`config.mk`:
```
export PLATFORM = ihp-sg13g2
export DESIGN_NAME = imem_loader
export DESIGN_NICKNAME = d
export VERILOG_FILES = /design/src/rtl/imem_loader.sv
export SDC_FILE = /design/constraint.sdc
export NUM_CORES = 1
export LEC_CHECK = 0
export ABC_AREA = 1
export ABC_CLOCK_PERIOD_IN_PS = 2400
export BUFFER_PORTS_ARGS = -buffer_cell sg13g2_buf_2
export CAP_MARGIN = 10
export CORE_ASPECT_RATIO = 1.5
export CORE_MARGIN = 24
export CORE_UTILIZATION = 40
export DETAILED_ROUTE_END_ITERATION = 10
export MAX_ROUTING_LAYER = Metal4
export PLACE_DENSITY_LB_ADDON = 0.05
export SLEW_MARGIN = 20
export SYNTH_ARGS = -nofsm -noshare
export SYNTH_HDL_FRONTEND = slang
export SYNTH_SLANG_ARGS = --single-unit
```
`constraint.sdc`:
```
create_clock -name clk -period 2.4 [get_ports clk]
set_input_delay 0.48 -clock clk [delete_from_list [all_inputs] [get_ports clk]]
set_output_delay 0.48 -clock clk [all_outputs]
set_load 0.05 [all_outputs]
```
`src/rtl/imem_loader.sv`:
```
// -----------------------------------------------------------------------------
// imem_loader
//
// Program loader for the instruction memory of the single-cycle MIPS datapath.
// Consumes a byte stream (valid/ready), reads a 16-bit big-endian word count,
// then assembles big-endian 32-bit instruction words and writes them to the
// instruction memory at consecutive word addresses starting at BASE_ADDR.
// The CPU is held (cpu_hold = 1) until a complete image has been accepted.
//
// Optional feature (compile-time macro IMEM_LOADER_CHECKSUM_EN):
//   a trailing XOR checksum byte over all data bytes is verified before the
//   loader reports done; a mismatch ends in the error state.
//
// Parameters
//   DEPTH_WORDS : instruction-memory capacity in words (1..65535)
//   BASE_ADDR   : byte address of word 0 (4-byte aligned)
//
// Ports
//   clk        in   system clock, rising edge
//   rst_n      in   asynchronous active-low reset
//   start      in   begins a load (honoured in IDLE, DONE, ERR only)
//   in_valid   in   in_data carries a byte
//   in_data    in   [7:0] stream byte
//   in_ready   out  loader accepts a byte this cycle
//   imem_we    out  instruction-memory write strobe (one cycle per word)
//   imem_waddr out  [31:0] byte address of the write
//   imem_wdata out  [31:0] instruction word
//   cpu_hold   out  stall PC/CPU while high
//   done       out  load completed successfully (level)
//   err        out  load rejected (level)
// -----------------------------------------------------------------------------
module imem_loader #(
  parameter int unsigned DEPTH_WORDS = 64,
  parameter logic [31:0] BASE_ADDR   = 32'h0000_0000
) (
  input  logic        clk,
  input  logic        rst_n,
  input  logic        start,
  input  logic        in_valid,
  input  logic [7:0]  in_data,
  output logic        in_ready,
  output logic        imem_we,
  output logic [31:0] imem_waddr,
  output logic [31:0] imem_wdata,
  output logic        cpu_hold,
  output logic        done,
  output logic        err
);

`ifdef IMEM_LOADER_CHECKSUM_EN
  typedef enum logic [2:0] {
    S_IDLE, S_LEN_HI, S_LEN_LO, S_DATA, S_DONE, S_ERR, S_CHK
  } state_t;
`else
  typedef enum logic [2:0] {
    S_IDLE, S_LEN_HI, S_LEN_LO, S_DATA, S_DONE, S_ERR
  } state_t;
`endif

  state_t      state_q, state_d;
  logic [7:0]  len_hi_q, len_hi_d;
  logic [15:0] len_q, len_d;
  logic [15:0] idx_q, idx_d;
  logic [1:0]  bcnt_q, bcnt_d;
  logic [23:0] asm_q, asm_d;     // first three bytes of the word in flight
  logic        we_q, we_d;
  logic [31:0] waddr_q, waddr_d;
  logic [31:0] wdata_q, wdata_d;
`ifdef IMEM_LOADER_CHECKSUM_EN
  logic [7:0]  csum_q, csum_d;
`endif

  logic        accept;
  logic [15:0] n_w;
  logic [31:0] word_off;

  assign accept   = in_valid & in_ready;
  // Word count as it becomes known on the LEN_LO byte.
  assign n_w      = {len_hi_q, in_data};
  assign word_off = {14'd0, idx_q, 2'b00};

  // Handshake and status outputs are pure decodes of the registered state,
  // so cpu_hold/done/err change on the same edge that enters DONE or ERR.
  always_comb begin
    in_ready = 1'b0;
    case (state_q)
      S_LEN_HI, S_LEN_LO, S_DATA: in_ready = 1'b1;
`ifdef IMEM_LOADER_CHECKSUM_EN
      S_CHK:                      in_ready = 1'b1;
`endif
      default:                    in_ready = 1'b0;
    endcase
  end

  assign cpu_hold   = (state_q != S_DONE);
  assign done       = (state_q == S_DONE);
  assign err        = (state_q == S_ERR);
  assign imem_we    = we_q;
  assign imem_waddr = waddr_q;
  assign imem_wdata = wdata_q;

  always_comb begin
    state_d  = state_q;
    len_hi_d = len_hi_q;
    len_d    = len_q;
    idx_d    = idx_q;
    bcnt_d   = bcnt_q;
    asm_d    = asm_q;
    we_d     = 1'b0;
    waddr_d  = waddr_q;
    wdata_d  = wdata_q;
`ifdef IMEM_LOADER_CHECKSUM_EN
    csum_d   = csum_q;
`endif

    case (state_q)
      S_IDLE, S_DONE, S_ERR: begin
        if (start) begin
          state_d = S_LEN_HI;
          idx_d   = 16'd0;
          bcnt_d  = 2'd0;
`ifdef IMEM_LOADER_CHECKSUM_EN
          csum_d  = 8'd0;
`endif
        end
      end

      S_LEN_HI: begin
        if (accept) begin
          len_hi_d = in_data;
          state_d  = S_LEN_LO;
        end
      end

      S_LEN_LO: begin
        if (accept) begin
          len_d = n_w;
          if (n_w == 16'd0) begin
`ifdef IMEM_LOADER_CHECKSUM_EN
            state_d = S_CHK;
`else
            state_d = S_DONE;
`endif
          end else if ({16'd0, n_w} > DEPTH_WORDS) begin
            state_d = S_ERR;
          end else begin
            state_d = S_DATA;
          end
        end
      end

      S_DATA: begin
        if (accept) begin
`ifdef IMEM_LOADER_CHECKSUM_EN
          csum_d = csum_q ^ in_data;
`endif
          bcnt_d = bcnt_q + 2'd1;
          asm_d  = {asm_q[15:0], in_data};
          if (bcnt_q == 2'd3) begin
            we_d    = 1'b1;
            waddr_d = BASE_ADDR + word_off;
            wdata_d = {asm_q, in_data};
            idx_d   = idx_q + 16'd1;
            if (idx_q == len_q - 16'd1) begin
`ifdef IMEM_LOADER_CHECKSUM_EN
              state_d = S_CHK;
`else
              state_d = S_DONE;
`endif
            end
          end
        end
      end

`ifdef IMEM_LOADER_CHECKSUM_EN
      S_CHK: begin
        if (accept) begin
          state_d = (in_data == csum_q) ? S_DONE : S_ERR;
        end
      end
`endif

      default: state_d = S_IDLE;
    endcase
  end

  always_ff @(posedge clk or negedge rst_n) begin
    if (!rst_n) begin
      state_q  <= S_IDLE;
      len_hi_q <= 8'd0;
      len_q    <= 16'd0;
      idx_q    <= 16'd0;
      bcnt_q   <= 2'd0;
      asm_q    <= 24'd0;
      we_q     <= 1'b0;
      waddr_q  <= 32'd0;
      wdata_q  <= 32'd0;
`ifdef IMEM_LOADER_CHECKSUM_EN
      csum_q   <= 8'd0;
`endif
    end else begin
      state_q  <= state_d;
      len_hi_q <= len_hi_d;
      len_q    <= len_d;
      idx_q    <= idx_d;
      bcnt_q   <= bcnt_d;
      asm_q    <= asm_d;
      we_q     <= we_d;
      waddr_q  <= waddr_d;
      wdata_q  <= wdata_d;
`ifdef IMEM_LOADER_CHECKSUM_EN
      csum_q   <= csum_d;
`endif
    end
  end

endmodule

```
Word level (Yosys, flattened, before mapping)
Cells that the tools add are included.
Widths: inputs -> output; s select.

storage, ports and cells
  RAM bits = 0
  memories = 0
  register bits after elaboration = 118
  latch bits = 0
  ROM bits = 0

cells by class
  equality and inequality tests = 14
  reductions and logical operators = 12
  order comparisons = 1
  multiplexer cells = 20
  div/mod/pow operators = 0
  bitwise gates (word level) = 1
  $mul = 0
  $add $sub $neg = 3
  shift operators = 0

operators by type and width
  operator               count
  $mux 16                3
  $pmux 16 s2            1
  $mux 3                 8
  $add 16x1->16 const B  1
  $eq 16x16->1           1
  $gt 16x7->1 const B    1
  $logic_not 16->1       1
  $sub 16x1->16 const B  1
  $ne 2x2->1 const B     6
  $pmux 3 s4             1
  $eq 3x2->1 const B     2
  $eq 3x3->1 const B     2
  $reduce_and 2->1       3
  $reduce_and 3->1       2
  $reduce_and 6->1       1
  $reduce_or 3->1        2
  $mux 1                 4
  $mux 2                 2
  $pmux 2 s2             1
  $reduce_and 4->1       1
  $eq 3x1->1 const B     1
  $logic_not 3->1        1
  $ne 3x3->1 const B     1
  $add 2x1->2 const B    1
  3 further kinds        3

Longest topological paths before layout
  word-level depth = 6
  depth in mapped cells = 17

Worst setup path after synthesis
Ideal clock, no wire load.

  path type = register to register
  start = register len_q[0]
  end = register state_q[0]
  setup time = 0.118 ns
  data arrival time = 1.553 ns
  path slack = 0.729 ns
  cell stages (with the launch flop) = 14
  period minus slack after synthesis = 1.671 ns
  required time = 2.282 ns
  cells stage by stage = dfrbpq_1 -> nor2_2 -> nand4_1 -> nor3_2 -> nand3_1 -> nor2_2 -> nand3_1 -> xnor2_1 -> nor2_1 -> nor3_1 -> nand3_1 -> nand2_2 -> nand2_1 -> nand2_1

on the way
  cells in the longest elaborated chain, start to end = 4

RTL lines
  what                        RTL line  text
  start, declared             62        logic [15:0] len_q, len_d;
  start signal, assigned      204       len_q <= len_d;
  $sub 16x1->16               164       if (idx_q == len_q - 16'd1) begin
  $eq 16x16->1                164
  $ne 2x2->1 (no line)        --
  $reduce_and 6->1 (no line)  --
  end signal, assigned        202       state_q <= state_d;
  end, declared               60        state_t state_q, state_d;

No other way between the ends.
A chain may end at the register's enable or synchronous reset.

Worst setup path after layout
  start = register len_q[0]
  end = register state_q[1]

Same word-level chain as after synthesis.

==> impl_metrics.csv <==
group,metric,value,unit
floorplan,num_tap_cells,0,
final_layout,multi_input_area,0.003268,mm²
logic_synthesis,synth_ff_type,"dfrbpq_1",
status,failed_checks,"max-fanout violations",
critical_path,cp_max_fo,5,
final_layout,fin_nets,755,
final_layout,final_common_cell,"dfrbpq_1",
critical_path,cpMaxStageDelayCell,"nand4_1",
global_route,antenna_found_initial,0,
drt,wl_metal2,10770,µm
placement,dpl_cell_area,0.01052,mm²
logic_synthesis,seq_area_frac_synth,59.69,%
logic_synthesis,netlist_area,0.009685,mm²
placement,dp.cells,692,
drt,num_vias,4342,
timing,maxSlewViolCount,0,
timing,slew_headroom,74.46,%
critical_path,crit_cells,13,
timing,drv_fanout,1,
floorplan,dieHeight,238.6,µm
pwr,p_leak,789.1,nW
floorplan,rows,49,
clock_tree,cts_sinks,118,
critical_path,cp-end-kind,"flop",
clock_tree,cts_tree,"built",
drt,first_pass_iters,4,
drt,route.metal3.wl,8404,µm
drt,postRouteAntennaNets,0,
min_path,hp-class,"flop to flop",
critical_path,path_delay_family,"simple AND/OR/NAND/NOR gates",
floorplan,dieArea,0.04176,mm²
logic_synthesis,ys_warn_count,1,
logic_synthesis,synth_cell_type_count,21,
clock_tree,cts.clk_slew.worst_paths,0.02,ns
min_path,holdPathEnd,"asm_q[19]",
timing,fmax,0.5032,GHz
status,outcome,"finished with violations",
clock_tree,clk_latency,0.38,ns
critical_path,reg2reg_slack,0.41,ns
drt,drt-initial-drc-count,192,
clock_tree,clockRootBuffer,"buf_8",
clock_tree,h-tree-depth,5,
critical_path,worstPathRequired,2.63,ns
final_layout,final_cell_mix,"dfrbpq_1 (118), nand2_1 (100), nor2_1 (77)",
final_layout,diodes,0,
pwr,vdd_ir_drop_max,9.248,mV
critical_path,cp_num_buf_inv,0,
global_route,grt_pass1_vias,4588,
clock_tree,clockBufferDepth,3,
timing,finalSetupViolCount,0,
global_route,grt_overflow,0,
timing,rsz0062_at_grt,"no",
final_layout,drive_gt1_share,17.84,%
logic_synthesis,syn-instance-count,599,
critical_path,start_kind,"flop",
critical_path,r2r_start,"len_q[0]",
global_route,grtUsageTotal,8.789,%
timing,fin_crit,1.987,ns
drt,drc,0,
critical_path,crit_top_cell,"nand3_1",
drt,wl_metal4,152,µm
final_layout,fillers,1347,
placement,gp_congestion,0.6310,
floorplan,boundaryPins,81,
final_layout,stdcell_count,751,
global_route,grt_max_degree,17,
timing,setup_tns,0,ns
critical_path,cpPeakStageDelay,0.22,ns
drt,post_drt_wl_per_cell,25.73,µm
clock_tree,postCtsSetupBuffers,0,
job,drv_cap,0,
critical_path,cp_data_arrival_time,2.22,ns
final_layout,fin_area,0.01208,mm²
logic_synthesis,synth_top_area_cell,"dfrbpq_1",
placement,port_buffers,64,
critical_path,path_cells,"nor2_2, nand4_1, nor3_2, nand3_1, nor2_2, nand3_1, xnor2_1, nor2_1, nor3_1, nand3_1, nand2_2, nand2_1, nand2_1",
logic_synthesis,yosys_register_bits,118,
min_path,min-delay-start,"asm_q[19]",
critical_path,r2r_cells,13,
timing,worst_slew_pin_slew,0.6403,ns
timing,skew,0.02666,ns
logic_synthesis,syn_area_per_cell,16.17,µm²
clock_tree,numCtsBuffers,49,
final_layout,synthToLayoutAreaGrowth,24.69,%
floorplan,die_x,175.1,µm
pwr,power.density,653.9,mW/mm²
drt,drt-total-wl,19330,µm
critical_path,r2r-end,"state_q[1]",
timing,fin_crit_sh,82.80,%
drt,viasPerCell,5.782,
logic_synthesis,synth_top_cell_area_share,59.69,%
timing,hold_viol,0,
min_path,whs_path_depth,2,
placement,dp_hpwl,14670,µm
logic_synthesis,synth_area_leaders,"dfrbpq_1 (60%), nand2_1 (7.5%), a21oi_1 (5.9%)",
clock_tree,post_cts_resized,0,
critical_path,path_class,"flop to flop",
floorplan,initial_core_util,41.26,%
clock_tree,hold_buffers,0,
global_route,grt_first_pass_wirelength,30530,µm
final_layout,regArea,0.005781,mm²
floorplan,coreArea,0.02347,mm²
==> cell usage after synthesis (3+ instances only) <==
library cell	number
a21oi_1	63
buf_1	38
dfrbpq_1	118
inv_1	65
mux2_1	10
nand2_1	100
nand2_2	5
nand3_1	24
nand4_1	9
nor2_1	77
nor2_2	8
nor3_1	12
nor4_1	3
o21ai_1	56
xnor2_1	3
==> cells by family (layout without fill, tap and decap cells) <==
family	after synthesis	count (layout)	share of synthesized area, %
DFF	118	118	59.69
buffers and inverters	103	240	6.501
AOI/OAI and AO/OA	120	120	11.28
other	1	16	0.07493
and+or+nand+nor	243	243	19.99
xor gates and xnor gates	4	4	0.5995
muxes	10	10	1.873
==> metrics by stage <==
step	setup slack [ns]	utilization [%]	total power [mW]	hold slack (ns)
after global placement	0.4998	44.81	5.149	0.2772
after CTS	0.3994	51.45	7.951	0.2883
after global routing	0.1502	51.45	8.272	0.3057
after detailed placement	0.4160	44.81	5.172	0.2811
final	0.4129	51.45	7.897	0.2872
after floorplan	0.7292	-	4.696	0.2679
==> worst max path at each step <==
stage | from | slack (ns) | to
finish | len_q[0] | 0.41 | state_q[1]
CTS | len_q[0] | 0.40 | state_q[0]
floorplan | len_q[0] | 0.73 | state_q[0]
global route | len_q[1] | 0.15 | state_q[1]
global placement | len_q[0] | 0.50 | state_q[0]
detailed placement | len_q[0] | 0.42 | state_q[1]
==> flip-flops by register name (all words and copies together), names as in the netlist <==
| signal | flops |
|---|---|
| len_hi_q | 8 |
| idx_q | 16 |
| state_q | 3 |
| imem_wdata | 32 |
| bcnt_q | 2 |
| imem_waddr | 16 |
| len_q | 16 |
| asm_q | 24 |
| imem_we | 1 |
==> worst register-to-register path: cells and delay by family (launching register included) <==
kind | cells | stage delay, ns
xor gates and xnor gates | 1 | 0.16
DFF | 1 | 0.21
and+or+nand+nor | 12 | 1.50
==> layer usage <==
metal   up-vias  track usage (%)  part of all wire [%]
Metal1     2313                -                     -
Metal2     1987            16.38                    56
Metal3       42            9.732                    43
Metal4        0                0                  0.79
Metal5        -                -                     0
==> power breakdown <==
| part | internal [mW] | switching [mW] |
|---|---|---|
| logic | 0.441 | 1.01 |
| registers | 3.46 | 0.235 |
| clock network | 1.98 | 0.772 |
==> cell type report <==
class | instances | area share (%)
sequential | 118 | 47.87
clock inverter | 10 | 0.4507
timing repair buffer | 116 | 8.278
inverter | 65 | 2.930
multi-input combinational | 377 | 27.06
tie | 16 | 0.9615
clock buffer | 49 | 12.45
(Power assumes the default switching activity.)
